$ cat src/rtl/sorter_pkg.sv
// Shared types and helpers for the package sorter/diverter pipeline.
// Optional jam freeze is enabled by defining DIVERTER_JAM_EN.
package sorter_pkg;

   localparam int NUM_GRPS = 6;
   localparam int CNT_W    = 8;

   localparam logic [2:0] GRP_NONE = 3'd0;
   localparam logic [2:0] GRP1     = 3'd1;
   localparam logic [2:0] GRP2     = 3'd2;
   localparam logic [2:0] GRP3     = 3'd3;
   localparam logic [2:0] GRP4     = 3'd4;
   localparam logic [2:0] GRP5     = 3'd5;
   localparam logic [2:0] GRP6     = 3'd6;

   typedef struct packed {
      logic             valid;
      logic [2:0]       grp;
      logic [CNT_W-1:0] cnt;
   } slot_t;

   function automatic int grp_distance(
      input int g,
      input int travel,
      input int pitch
   );
      return travel + (g - 1) * pitch;
   endfunction

endpackage

$ cat src/rtl/gate_pulse_stretcher.sv
// Holds one diverter gate open for PULSE_CYCLES clocks per fire.
// With DIVERTER_JAM_EN, the freeze input holds the counter in place.
import sorter_pkg::*;

module gate_pulse_stretcher #(
   parameter int PULSE_CYCLES = 4
) (
   input  logic clk,
   input  logic reset,
`ifdef DIVERTER_JAM_EN
   input  logic freeze,
`endif
   input  logic fire,
   output logic open
);

   localparam int PW = $clog2(PULSE_CYCLES + 1);

   logic [PW-1:0] r_cnt;
   logic          w_run;

`ifdef DIVERTER_JAM_EN
   assign w_run = !freeze;
`else
   assign w_run = 1'b1;
`endif

   // A refire reloads rather than queueing a second pulse.
   always_ff @(negedge clk or negedge reset) begin
      if (!reset) begin
         r_cnt <= '0;
      end else if (fire) begin
         r_cnt <= PW'(PULSE_CYCLES);
      end else if (r_cnt != '0 && w_run) begin
         r_cnt <= r_cnt - 1'b1;
      end
   end

   assign open = (r_cnt != '0);

endmodule

$ cat src/rtl/package_diverter.sv
// Tracks sorted items along the belt and pulses each group's gate.
// Defining DIVERTER_JAM_EN adds a jam input that freezes the belt.
import sorter_pkg::*;

module package_diverter #(
   parameter int DEPTH        = 4,
   parameter int CNT_W        = sorter_pkg::CNT_W,
   parameter int TRAVEL_TICKS = 20,
   parameter int GATE_PITCH   = 10,
   parameter int PULSE_CYCLES = 4,
   localparam int OCC_W       = $clog2(DEPTH + 1)
) (
   input  logic             clk,
   input  logic             reset,
   input  logic [2:0]       grp_in,
   input  logic             belt_tick,
`ifdef DIVERTER_JAM_EN
   input  logic             jam,
`endif
   output logic [5:0]       gate,
   output logic             busy,
   output logic [OCC_W-1:0] occupancy,
   output logic [7:0]       drop_count,
   output logic             overflow
);

   generate
      if (CNT_W != sorter_pkg::CNT_W ||
          grp_distance(NUM_GRPS, TRAVEL_TICKS, GATE_PITCH)
             >= (1 << CNT_W)) begin : g_bad_cfg
         $error("package_diverter: CNT_W too narrow");
      end
   endgenerate

   slot_t            r_slot [DEPTH];
   slot_t            w_slot [DEPTH];
   logic             r_prev_zero;
   logic             w_is_grp;
   logic             w_new;
   logic             w_tick;
   logic             w_taken;
   logic             w_drop;
   logic [CNT_W-1:0] w_dist;
   logic [5:0]       w_fire;
   logic [OCC_W-1:0] w_occ;

   assign w_is_grp = (grp_in != GRP_NONE) && (grp_in != 3'd7);
   assign w_new    = r_prev_zero && w_is_grp;
   assign w_dist   = CNT_W'(grp_distance(int'(grp_in),
                                         TRAVEL_TICKS,
                                         GATE_PITCH));

`ifdef DIVERTER_JAM_EN
   assign w_tick = belt_tick && !jam;
`else
   assign w_tick = belt_tick;
`endif

   // Allocation and expiry both read pre-edge slot state, so a
   // slot freed this edge only becomes allocatable next edge.
   always_comb begin
      w_taken = 1'b0;
      w_fire  = '0;
      w_occ   = '0;
      for (int i = 0; i < DEPTH; i++) begin
         w_slot[i] = r_slot[i];
         if (w_new && !r_slot[i].valid && !w_taken) begin
            w_taken         = 1'b1;
            w_slot[i].valid = 1'b1;
            w_slot[i].grp   = grp_in;
            w_slot[i].cnt   = w_dist;
         end else if (r_slot[i].valid && w_tick) begin
            if (r_slot[i].cnt <= CNT_W'(1)) begin
               w_slot[i].valid = 1'b0;
               w_slot[i].cnt   = '0;
               for (int g = 0; g < NUM_GRPS; g++) begin
                  if (r_slot[i].grp == 3'(g + 1)) begin
                     w_fire[g] = 1'b1;
                  end
               end
            end else begin
               w_slot[i].cnt = r_slot[i].cnt - 1'b1;
            end
         end
         w_occ = w_occ + OCC_W'(w_slot[i].valid);
      end
      w_drop = w_new && !w_taken;
   end

   always_ff @(negedge clk or negedge reset) begin
      if (!reset) begin
         for (int i = 0; i < DEPTH; i++) begin
            r_slot[i] <= '0;
         end
         r_prev_zero <= 1'b1;
         occupancy   <= '0;
         busy        <= 1'b0;
         drop_count  <= '0;
         overflow    <= 1'b0;
      end else begin
         for (int i = 0; i < DEPTH; i++) begin
            r_slot[i] <= w_slot[i];
         end
         r_prev_zero <= !w_is_grp;
         occupancy   <= w_occ;
         busy        <= (w_occ != '0);
         if (w_drop) begin
            overflow <= 1'b1;
            if (drop_count != 8'hFF) begin
               drop_count <= drop_count + 8'd1;
            end
         end
      end
   end

   generate
      for (genvar g = 0; g < NUM_GRPS; g++) begin : g_gate
         gate_pulse_stretcher #(
            .PULSE_CYCLES(PULSE_CYCLES)
         ) u_pulse (
            .clk   (clk),
            .reset (reset),
`ifdef DIVERTER_JAM_EN
            .freeze(jam),
`endif
            .fire  (w_fire[g]),
            .open  (gate[g])
         );
      end
   endgenerate

endmodule

$ cat config.mk
export PLATFORM = asap7
export DESIGN_NAME = package_diverter
export DESIGN_NICKNAME = d
export VERILOG_FILES = /design/src/rtl/sorter_pkg.sv /design/src/rtl/gate_pulse_stretcher.sv /design/src/rtl/package_diverter.sv
export SDC_FILE = /design/constraint.sdc
export NUM_CORES = 1
export LEC_CHECK = 0
export BUFFER_PORTS_ARGS = -buffer_cell BUFx2_ASAP7_75t_R
export CAP_MARGIN = 15
export CORE_MARGIN = 2
export CORE_UTILIZATION = 60
export CORNER = TC
export DETAILED_ROUTE_END_ITERATION = 8
export GPL_ROUTABILITY_DRIVEN = 1
export PLACE_DENSITY_LB_ADDON = 0.25
export SETUP_SLACK_MARGIN = 5.0
export SKIP_LAST_GASP = 1
export SLEW_MARGIN = 20
export SYNTH_ARGS = -nofsm -noshare
export SYNTH_HDL_FRONTEND = slang
export SYNTH_SLANG_ARGS = --single-unit
$ cat constraint.sdc
# times in ps, capacitances in fF
create_clock -name clk -period 920 [get_ports clk]
set_clock_uncertainty 15 [all_clocks]
set_input_delay 138 -clock clk [delete_from_list [all_inputs] [get_ports clk]]
set_output_delay 138 -clock clk [all_outputs]
set_load 2 [all_outputs]
## Word level (Yosys, flattened, before mapping)

Index checks and enable logic that the tools add are counted.

- Multiplexer cells: 76
- Equality and inequality tests: 26
- Multiply operators: 1
- Add/subtract/negate cells: 16
- Order comparisons: 4
- Reductions and logical operators: 42

Operators with widths:

| operator | number |
|---|---|
| $mux 8 | 12 |
| $mux 6 | 12 |
| $mux 1 | 40 |
| $eq 3x3->1 const B | 12 |
| $mux 3 | 12 |
| $le 8x1->1 const B | 4 |
| $sub 8x1->8 const B | 4 |
| $eq 3x2->1 const B | 8 |
| $reduce_bool 3->1 | 8 |
| $reduce_bool 2->1 | 10 |
| $sub 3x1->3 const B | 6 |
| $logic_and 1x1->1 | 14 |
| $eq 3x1->1 const B | 4 |
| $logic_not 1->1 | 9 |
| $add 6x8->8 const A | 1 |
| $add 8x1->8 const B | 1 |
| $ne 8x8->1 const B | 1 |
| $mul 4x4->7 const B | 1 |
| $sub 3x1->4 const B | 1 |
| $add 2x1->3 | 1 |
| $add 3x1->3 | 1 |
| $ne 3x3->1 const B | 1 |
| $add 1x1->2 | 1 |
| $reduce_and 2->1 | 1 |

- Flip-flop bits (word level): 80

## Longest topological paths before layout

Gate-level depths: netlist (run 1).

- Depth after elaboration: 18
- Depth in mapped cells: 8
- Gate-level depth less buffers: 7

## Modules after synthesis

From an unflattened synthesis (run 1), not the netlist that was laid out.

- Cells, all modules: 492
- Area, all modules: 66.383 um^2

Modules (own cells, without submodules):

| module | cells an instance | seq. area each (um^2) | area an instance (um^2) | instances |
|---|---|---|---|---|
| package_diverter | 396 | 23.503 | 53.873 | 1 |
| gate_pulse_stretcher | 16 | 1.137 | 2.085 | 6 |

==> impl_metrics.tcl, run 1 <==
set metrics [dict create \
    layout.cells.most_common "INVx1_ASAP7_75t_R" \
    route.detailed.vias_per_inst 7.39 \
    tritoncts "done" \
    dominantRegCellSynth "DFFASRHQNx1_ASAP7_75t_R" \
    drcViolationCount 0 \
    post_synth_instance_area_sq_um 71.6 \
    swShare_pct 42.5 \
    ctsLongestPathBuffers 2 \
    cts.clk_slew.worst_paths_ps 12 \
    drtIter0Drc 187 \
    total_wirelength_of_the_detailed_routed_design_um 1470 \
    place.gp.congestion 0.587 \
    setup_tns_ps 0 \
    max_h_tree_level 3 \
    setup_viol 0 \
    yosysWarnings 1 \
    post-cts-setup-buffers 0 \
    drive_above_1_share_pct 20.2 \
    critPathSlowestCell "FAx1_ASAP7_75t_R" \
    dp_hpwl_um 1060 \
    critical_path.endpoint_type "flip-flop" \
    p_seq_share_pct 36.3 \
    pwr-share-comb_pct 41.2 \
    cts-hold-fix-buffers 0 \
    timing.critical_path.cells "BUFx2 > BUFx3 > NAND3x2 > AND5x2 > AO21x1 > FAx1 > AO21x1 > XOR2x2" \
    start_util_pct 62.6 \
    cts_buffers 9 \
    area_growth_pct 17.0 \
    holdCritStartpoint "overflow$_DFFE_NN0P_" \
    worst-slew-pin-transition_ps 159 \
    internal_power_mw 0.312 \
    largest_net_degree_at_the_start_of_global_routing 36 \
    postCtsResizedCells 0 \
    vias 5654 \
    avgRoutedWirePerCell_um 1.92 \
    vdd.ir_drop.worst_mv 2.97 \
    worst_r2r_endpoint "occupancy[1]$_DFF_NN0_" \
    register_to_register_setup_slack_ps 498 \
    criticalPathCategory "primary input to flip-flop" \
    unrepaired_setup_endpoints_after_global_routing "false" \
    hold_class "flip-flop to flip-flop" \
    timing.max_slew.rel_slack_pct 50.2 \
    die_h_um 14.9 \
    largest_fanout_on_the_critical_path 8 \
    grt_pass1_vias 5270 \
    ff2ff_path_depth 6 \
    synth-seq-area-share_pct 42.4 \
    status "completed" \
    io_buffer_count 24 \
    total_power_mw 0.543 \
    netlist_instances 503 \
    antenna_cells_inserted 0 \
    cp_data_required_time_ps 505 \
    ios 25 \
    grt_first_pass_wirelength_um 2380 \
    cell_occurring_most_often_along_the_worst_timing_path "AO21x1_ASAP7_75t_R" \
    die_area_sq_um 223 \
    timing.critical_path.slowest_cell_delay_ps 78 \
    multi_input_area_sq_um 35.5 \
    worst_hold_path.num_cells 1 \
    worst_hold_path.endpoint "overflow$_DFFE_NN0P_" \
    worst-endpoint-arrival_ps 424 \
    cts-root-buf "BUFx4_ASAP7_75t_R" \
    grt.overflow.total 0 \
    layout_common_cells "INVx1_ASAP7_75t_R, DFFASRHQNx1_ASAP7_75t_R, TIEHIx1_ASAP7_75t_R" \
    synthArstFlopShare_pct 100 \
    insertion_delay_ps 83 \
    numClockSinks 80 \
    layout.filler_cells 571 \
    postSynthAreaPerCell_sq_um 0.142 \
    register_area_sq_um 30.3 \
    r2r_start "r_slot[11]$_DFF_NN0_" \
    critPathBufInv 2 \
    power.clock.fraction_pct 22.6 \
    worst_path_top_cell_family_by_delay "adder cells" \
    fp.dieW_um 14.9 \
    core_area_sq_um 114 \
    p_sw_mw 0.231 \
    count_of_antenna_violating_nets_left_after_detailed_routing 0 \
    maxSlewViolCount 0 \
    nets 689 \
    cap_violations 0 \
    number_of_flip_flops_and_latches_in_the_synthesized_netlist 80 \
    timing_hold_violations_final 0 \
    powerDensity_nw_per_um2 6490 \
    ys_types 48 \
    dr.pass1.iters 4 \
    critPathLaunchType "primary input" \
    static-leakage-power_nw 53.8 \
    core.rowCount 39 \
    grt_util_all_layers_pct 7.91 \
]
## through the flow
| stage | instances | utilization, % | setup WS, ps | hold WS, ps | area, sq um |
|---|---|---|---|---|---|
| floorplan | 582 | - | -21.7 | 38.8 | 75.9 |
| global placement | 670 | 68.4 | 8.77 | 40.9 | 78.2 |
| detailed placement | 670 | 68.4 | 0.513 | 41.6 | 78.2 |
| CTS | 765 | 73.3 | 79.5 | 41.4 | 83.8 |
| global route | 765 | 73.3 | 72.9 | 42.5 | 83.8 |
| finish | 765 | 73.3 | 80.9 | 41.7 | 83.8 |
## registers in the layout (all words and copies together), names as in the netlist
signal	flops
overflow	1
busy	1
occupancy	3
g_gate.u_pulse.r_cnt	18
r_prev_zero	1
drop_count	8
r_slot	48
## worst register-to-register path: cells and delay by family, from the launching register on
family	cells	stage delay, ps
compound gates	2	70
xor+xnor	1	36
fa+ha+maj	1	76
buf+inv	1	89
flops	1	85
simple gates	1	33
## cell families after synthesis
logic type      Yosys count  synth area share (%)
simple gates            189                  26.7
buf+inv                 108                  8.45
other cells               1                0.0611
compound gates          112                  19.4
fa+ha+maj                 1                 0.285
xor+xnor                 12                  2.71
flops                    80                  42.4
## power by group through the flow
| stage | logic (mW) | registers [mW] | clock network, mW |
|---|---|---|---|
| final | 0.224 | 0.197 | 0.123 |
| after global placement | 0.218 | 0.196 | 0.0200 |
| after global routing | 0.235 | 0.200 | 0.132 |
| after CTS | 0.223 | 0.196 | 0.122 |
| after detailed placement | 0.222 | 0.197 | 0.0200 |
| after floorplan | 0.205 | 0.183 | 0.0200 |
## area by class of cell
cell class	instances	share of cell area, %
well taps	78	2.72
clock inverters	84	4.60
tie cells	80	4.18
inverters	79	4.14
clock buffers	12	2.11
flip-flops and latches	80	36.2
multi-input cells	314	42.4
repair buffers	38	3.62
## layer usage
| layer | GRT usage, % | vias to the layer above | wire (um) |
|---|---|---|---|
| M1 | - | 2093 | - |
| M2 | 17.3 | 3020 | 483 |
| M3 | 15.5 | 470 | 739 |
| M4 | 3.20 | 67 | 201 |
| M5 | 2.86 | 4 | 42 |
| M6 | 0 | 0 | 3 |
| M7 | 0 | - | 0 |
## worst max path at each step
stage                                                 startpoint                     end  slack, ps  cells after the start
after floorplan                                        grp_in[0]  occupancy[1]$_DFF_NN0_        -22                      8
after global placement                                 grp_in[2]  occupancy[1]$_DFF_NN0_          9                      8
after detailed placement                               grp_in[1]  occupancy[1]$_DFF_NN0_        0.5                      8
after CTS                                              grp_in[1]  occupancy[1]$_DFF_NN0_         79                      8
after global routing      g_gate[1].u_pulse.r_cnt[0]$_DFFE_NN0P_                 gate[1]         73                      3
final                                                  grp_in[1]  occupancy[1]$_DFF_NN0_         81                      8
## synth_stat cells (13+ instances only)
cell                     instances  area, sq um
DFFASRHQNx1_ASAP7_75t_R         80         30.3
INVx1_ASAP7_75t_R               79         3.46
AND3x1_ASAP7_75t_R              35         3.06
NAND2x1_ASAP7_75t_R             29         2.54
AO21x1_ASAP7_75t_R              21         1.84
OA21x2_ASAP7_75t_R              21         2.14
BUFx2_ASAP7_75t_R               20         1.46
OR3x1_ASAP7_75t_R               20         1.75
AND2x2_ASAP7_75t_R              17         1.49
OR5x1_ASAP7_75t_R               17         1.98
AND4x1_ASAP7_75t_R              14         1.43
NOR2x1_ASAP7_75t_R              14         1.22
AO221x1_ASAP7_75t_R             13         1.90
Note: power is estimated with default switching activity, not from simulation.
==> inputs of run 2 (changes only) <==
--- a/config.mk
+++ b/config.mk
@@ -5,6 +5,7 @@
 export SDC_FILE = /design/constraint.sdc
 export NUM_CORES = 1
 export LEC_CHECK = 0
+export ABC_AREA = 1
 export BUFFER_PORTS_ARGS = -buffer_cell BUFx2_ASAP7_75t_R
 export CAP_MARGIN = 15
 export CORE_MARGIN = 2
==> impl_metrics.tcl, run 2 <==
set metrics [dict create \
    largest_net_degree_at_the_start_of_global_routing 39 \
    dr.pass1.iters 4 \
    worst_r2r_endpoint "occupancy[0]$_DFF_NN0_" \
    postSynthAreaPerCell_sq_um 0.132 \
    maxSlewViolCount 0 \
    die_area_sq_um 237 \
    critPathLaunchType "primary input" \
    ff2ff_path_depth 8 \
    number_of_flip_flops_and_latches_in_the_synthesized_netlist 80 \
    synthArstFlopShare_pct 100 \
    timing.max_slew.rel_slack_pct 60.5 \
    max_h_tree_level 3 \
    criticalPathCategory "primary input to flip-flop" \
    largest_register_ffs 48 \
    vias 5600 \
    worst_hold_path.num_cells 1 \
    route.m3.wl_um 752 \
    yosysWarnings 1 \
    static-leakage-power_nw 60.5 \
    final_cells 871 \
    nets 792 \
    vdd.ir_drop.worst_mv 2.27 \
    post_synth_instance_area_sq_um 78.1 \
    largest-register "r_slot" \
    dominantRegCellSynth "DFFASRHQNx1_ASAP7_75t_R" \
    timing_hold_violations_final 0 \
    synth-seq-area-share_pct 38.8 \
    count_of_antenna_violating_nets_left_after_detailed_routing 0 \
    core_area_sq_um 126 \
    critPathCapture "occupancy[0]$_DFF_NN0_" \
    numClockSinks 80 \
    cts.clk_slew.worst_paths_ps 13 \
    tritoncts "done" \
    unrepaired_setup_endpoints_after_global_routing "false" \
    dp_hpwl_um 1110 \
    worst_setup_path_startpoint "grp_in[1]" \
    fp.dieW_um 15.4 \
    place.gp.congestion 0.572 \
    grt_util_all_layers_pct 7.52 \
    layout_top_registers "r_slot (48), g_gate.u_pulse.r_cnt (18), drop_count (8)" \
    antenna_cells_inserted 0 \
    dpl.cell_count 777 \
    total_wirelength_of_the_detailed_routed_design_um 1450 \
    r2r_start "r_slot[5]$_DFFE_NN0P_" \
    drive_above_1_share_pct 15.7 \
    ys_types 34 \
    layout_common_cells "INVx1_ASAP7_75t_R, NOR2x1_ASAP7_75t_R, DFFASRHQNx1_ASAP7_75t_R, TIEHIx1_ASAP7_75t_R, NAND2x1_ASAP7_75t_R" \
    worst-slew-pin-transition_ps 126 \
    worst-endpoint-arrival_ps 434 \
    post-cts-setup-buffers 0 \
    total_power_mw 0.588 \
    setup_viol 0 \
    m4WireLength_um 150 \
    cp_data_required_time_ps 506 \
    largest_fanout_on_the_critical_path 6 \
    insertion_delay_ps 84 \
    area_growth_pct 16.5 \
    ios 25 \
    ctsLongestPathBuffers 2 \
    netlist_top_cells_area "DFFASRHQNx1_ASAP7_75t_R, NOR2x1_ASAP7_75t_R, NAND2x1_ASAP7_75t_R" \
    postCtsResizedCells 0 \
    grt_first_pass_wirelength_um 2420 \
    cts_buffers 9 \
    start_util_pct 62.2 \
    io_buffer_count 24 \
    cap_violations 0 \
    cts-hold-fix-buffers 0 \
    netlist_instances 591 \
    netlist.area_leader.share_pct 38.8 \
    critical_path.endpoint_type "flip-flop" \
    die_h_um 15.4 \
    grt_pass1_vias 5425 \
    wl_m2_um 509 \
    drtIter0Drc 148 \
    powerDensity_nw_per_um2 6460 \
    route.detailed.vias_per_inst 6.43 \
    core.rowCount 41 \
    status "completed" \
    drcViolationCount 0 \
    netlist_top_cells_count "INVx1_ASAP7_75t_R, NOR2x1_ASAP7_75t_R, DFFASRHQNx1_ASAP7_75t_R, NAND2x1_ASAP7_75t_R, OAI21x1_ASAP7_75t_R" \
    layout.filler_cells 681 \
    hold_class "flip-flop to flip-flop" \
    synthDominantAreaCellType "DFFASRHQNx1_ASAP7_75t_R" \
    layout.cells.most_common "INVx1_ASAP7_75t_R" \
    avgRoutedWirePerCell_um 1.66 \
    cts-root-buf "BUFx4_ASAP7_75t_R" \
    register_to_register_setup_slack_ps 527 \
    grt.overflow.total 0 \
]
## run 2: how the worst min path moves through the flow
| stage | slack, ps | end | start |
|---|---|---|---|
| 2_1_floorplan | 39 | overflow$_DFFE_NN0P_ | overflow$_DFFE_NN0P_ |
| 4_1_cts | 42 | overflow$_DFFE_NN0P_ | overflow$_DFFE_NN0P_ |
| 5_1_grt | 43 | overflow$_DFFE_NN0P_ | overflow$_DFFE_NN0P_ |
| 6_report | 41 | overflow$_DFFE_NN0P_ | overflow$_DFFE_NN0P_ |
| 3_3_place_gp | 41 | overflow$_DFFE_NN0P_ | overflow$_DFFE_NN0P_ |
| 3_5_place_dp | 41 | overflow$_DFFE_NN0P_ | overflow$_DFFE_NN0P_ |
## run 2: area by class of cell
type | count | area, sq um | share of cell area (%)
clock buffers | 11 | 1.56 | 1.72
clock inverters | 84 | 3.76 | 4.14
well taps | 82 | 2.39 | 2.63
inverters | 94 | 4.29 | 4.71
repair buffers | 39 | 3.12 | 3.43
flip-flops and latches | 80 | 30.3 | 33.3
tie cells | 80 | 3.50 | 3.85
multi-input cells | 401 | 42.0 | 46.2
## run 2: kinds of logic (layout without fill, tap and decap cells)
group | count (synthesis) | count (layout) | share of synthesized area (%)
AOI/OAI and AO/OA | 120 | 120 | 16.8
xor gates and xnor gates | 15 | 15 | 3.08
buffers and inverters | 109 | 228 | 7.32
other | 1 | 80 | 0.0560
DFF | 80 | 80 | 38.8
adders and majority gates | 1 | 1 | 0.261
and+or+nand+nor | 265 | 265 | 33.7
## run 2: worst max-delay path: stages
cell	delay, ps
BUFx2_ASAP7_75t_R	26
INVx3_ASAP7_75t_R	16
AOI21x1_ASAP7_75t_R	19
OAI21x1_ASAP7_75t_R	20
NOR2x1_ASAP7_75t_R	27
NOR2x1_ASAP7_75t_R	28
AO21x1_ASAP7_75t_R	33
FAx1_ASAP7_75t_R	62
INVx1_ASAP7_75t_R	24
XOR2x2_ASAP7_75t_R	38
## run 2: through the flow
step / TNS [ps] / utilization [%] / setup slack (ps) / cell area [sq um] / hold WS [ps]
after floorplan: 0 / - / 6.15 / 81.6 / 38.9
after global placement: -1.02 / 68.3 / -1.02 / 85.7 / 41.1
after detailed placement: -4.40 / 68.3 / -3.43 / 85.7 / 41.4
after CTS: 0 / 72.5 / 74.9 / 91.0 / 41.5
after global routing: 0 / 72.5 / 67.3 / 91.0 / 43.4
final: 0 / 72.5 / 71.7 / 91.0 / 41.1
## run 2: routing by layer
layer	track usage [%]	vias up	share of wire (%)
M4	3.20	59	10
M6	0	0	0
M1	-	2184	-
M7	0	-	0
M5	2.75	0	2.5
M3	15.4	328	52
M2	15.4	3029	35
## run 2: report_power, final
| group | internal [mW] | switching, mW | leakage, nW |
|---|---|---|---|
| logic | 0.120 | 0.172 | 43.0 |
| registers | 0.143 | 0.0390 | 13.1 |
| clock network | 0.0491 | 0.0654 | 4.40 |
| total | 0.312 | 0.276 | 60.5 |
==> inputs of run 3 (changes only) <==
--- a/config.mk
+++ b/config.mk
@@ -14,7 +14,7 @@
 export DETAILED_ROUTE_END_ITERATION = 8
 export GPL_ROUTABILITY_DRIVEN = 1
 export PLACE_DENSITY_LB_ADDON = 0.25
-export SETUP_SLACK_MARGIN = 5.0
+export RECOVER_POWER = 50
 export SKIP_LAST_GASP = 1
 export SLEW_MARGIN = 20
 export SYNTH_ARGS = -nofsm -noshare
==> impl_metrics.tcl, run 3 (synthesis gave the netlist of run 2 again) <==
set metrics [dict create \
    status "completed" \
    insertion_delay_ps 81 \
    vdd.ir_drop.worst_mv 2.28 \
    vias 5558 \
    grt_pass1_vias 5422 \
    drcViolationCount 0 \
    timing_hold_violations_final 0 \
    layout_top_registers "r_slot (48), g_gate.u_pulse.r_cnt (18), drop_count (8)" \
    grt_first_pass_wirelength_um 2360 \
    fp.dieW_um 15.4 \
    unrepaired_setup_endpoints_after_global_routing "false" \
    critPathLaunchType "primary input" \
    cts.clk_slew.worst_paths_ps 12 \
    route.m3.wl_um 715 \
    total_wirelength_of_the_detailed_routed_design_um 1400 \
    max_h_tree_level 3 \
    total_power_mw 0.590 \
    ios 25 \
    route.detailed.vias_per_inst 6.37 \
    worst-slew-pin-transition_ps 222 \
    antenna_cells_inserted 0 \
    start_util_pct 62.2 \
    ctsLongestPathBuffers 2 \
    cts_buffers 9 \
    dp_hpwl_um 1080 \
    largest_register_ffs 48 \
    pre_cts_slack_ps -14.1 \
    static-leakage-power_nw 60.7 \
    avgRoutedWirePerCell_um 1.60 \
    post-cts-setup-buffers 0 \
    area_growth_pct 16.7 \
    hold_class "flip-flop to flip-flop" \
    core_area_sq_um 126 \
    grt_util_all_layers_pct 7.29 \
    cts-root-buf "BUFx4_ASAP7_75t_R" \
    die_area_sq_um 237 \
    numClockSinks 80 \
    powerDensity_nw_per_um2 6470 \
    cts-hold-fix-buffers 0 \
    dpl.cell_count 778 \
    grt.overflow.total 0 \
    final_util_pct 72.6 \
    cap_violations 0 \
    count_of_antenna_violating_nets_left_after_detailed_routing 0 \
    core.rowCount 41 \
    worst_slack_ps 52.6 \
    finalInstanceArea_sq_um 91.2 \
    layout_common_cells "INVx1_ASAP7_75t_R, NOR2x1_ASAP7_75t_R, DFFASRHQNx1_ASAP7_75t_R, TIEHIx1_ASAP7_75t_R, NAND2x1_ASAP7_75t_R" \
    timing.max_slew.rel_slack_pct 30.6 \
    worst-endpoint-arrival_ps 452 \
    dpl-instance-area_sq_um 85.8 \
    place.gp.congestion 0.572 \
    postCtsResizedCells 0 \
    cp_data_required_time_ps 505 \
    tritoncts "done" \
    drive_above_1_share_pct 15.7 \
    nets 793 \
    largest_fanout_on_the_critical_path 6 \
    m4WireLength_um 155 \
    worst_hold_path.num_cells 1 \
    dr.pass1.iters 3 \
    wl_m2_um 484 \
    layout.cells.most_common "INVx1_ASAP7_75t_R" \
    maxSlewViolCount 0 \
    setup_viol 0 \
    final_cells 873 \
    criticalPathCategory "primary input to flip-flop" \
    die_h_um 15.4 \
    io_buffer_count 24 \
    largest-register "r_slot" \
    critical_path.endpoint_type "flip-flop" \
    drtIter0Drc 118 \
    ff2ff_path_depth 8 \
    largest_net_degree_at_the_start_of_global_routing 51 \
]
[run 3: cell count changes in the layout (fill, tap and decap cells not counted)]
cell | previous run | this run
BUFx10_ASAP7_75t_R | 1 | 2
BUFx2_ASAP7_75t_R | 24 | 27
BUFx3_ASAP7_75t_R | 14 | 12
INVx1_ASAP7_75t_R | 170 | 172
INVx3_ASAP7_75t_R | 5 | 3
[run 3: layout make-up]
class                   count  area, sq um
inverters                  94         4.26
flip-flops and latches     80         30.3
repair buffers             40         3.16
multi-input cells         401         42.0
tie cells                  80         3.50
clock inverters            84         3.73
well taps                  82         2.39
fillers                   666         34.4
clock buffers              12         1.76
[run 3: worst max-delay path: stages]
cell	delay (ps)
BUFx2_ASAP7_75t_R	24
INVx1_ASAP7_75t_R	17
AOI21x1_ASAP7_75t_R	21
OAI21x1_ASAP7_75t_R	27
NOR2x1_ASAP7_75t_R	32
NOR2x1_ASAP7_75t_R	29
AO21x1_ASAP7_75t_R	35
FAx1_ASAP7_75t_R	65
INVx1_ASAP7_75t_R	24
XOR2x2_ASAP7_75t_R	38
[run 3: final timing paths]
| kind | start | to | slack (ps) |
|---|---|---|---|
| min in group asynchronous | reset | drop_count[4]$_DFFE_NN0P_ | 501 |
| max in group asynchronous | reset | r_slot[6]$_DFFE_NN0P_ | 249 |
| hold / removal | overflow$_DFFE_NN0P_ | overflow$_DFFE_NN0P_ | 41 |
| setup / recovery | grp_in[1] | occupancy[0]$_DFF_NN0_ | 53 |
| setup reg to reg | r_slot[4]$_DFFE_NN0P_ | occupancy[0]$_DFF_NN0_ | 523 |
| hold reg to reg | overflow$_DFFE_NN0P_ | overflow$_DFFE_NN0P_ | 41 |
[run 3: power by group]
part / internal (mW) / leakage (nW) / switching (mW) / total, mW
clock: 0.0534 / 4.66 / 0.0643 / 0.118
combinational: 0.119 / 43.0 / 0.171 / 0.291
sequential: 0.143 / 13.1 / 0.0381 / 0.181
total: 0.316 / 60.7 / 0.274 / 0.590
[run 3: layer usage]
| metal | GRT usage (%) | share of wire (%) | vias to the layer above |
|---|---|---|---|
| M1 | - | - | 2187 |
| M2 | 15.0 | 35 | 2982 |
| M3 | 14.7 | 51 | 344 |
| M4 | 2.78 | 11 | 45 |
| M5 | 3.21 | 3.1 | 0 |
| M6 | 0 | 0 | 0 |
| M7 | 0 | 0 | - |
[run 3: stage by stage]
stage | hold WS, ps | TNS, ps
after CTS | 41.9 | 0
after floorplan | 38.9 | 0
final | 41.5 | 0
after global routing | 44.1 | 0
after detailed placement | 41.9 | -43.1
after global placement | 40.8 | -20.9
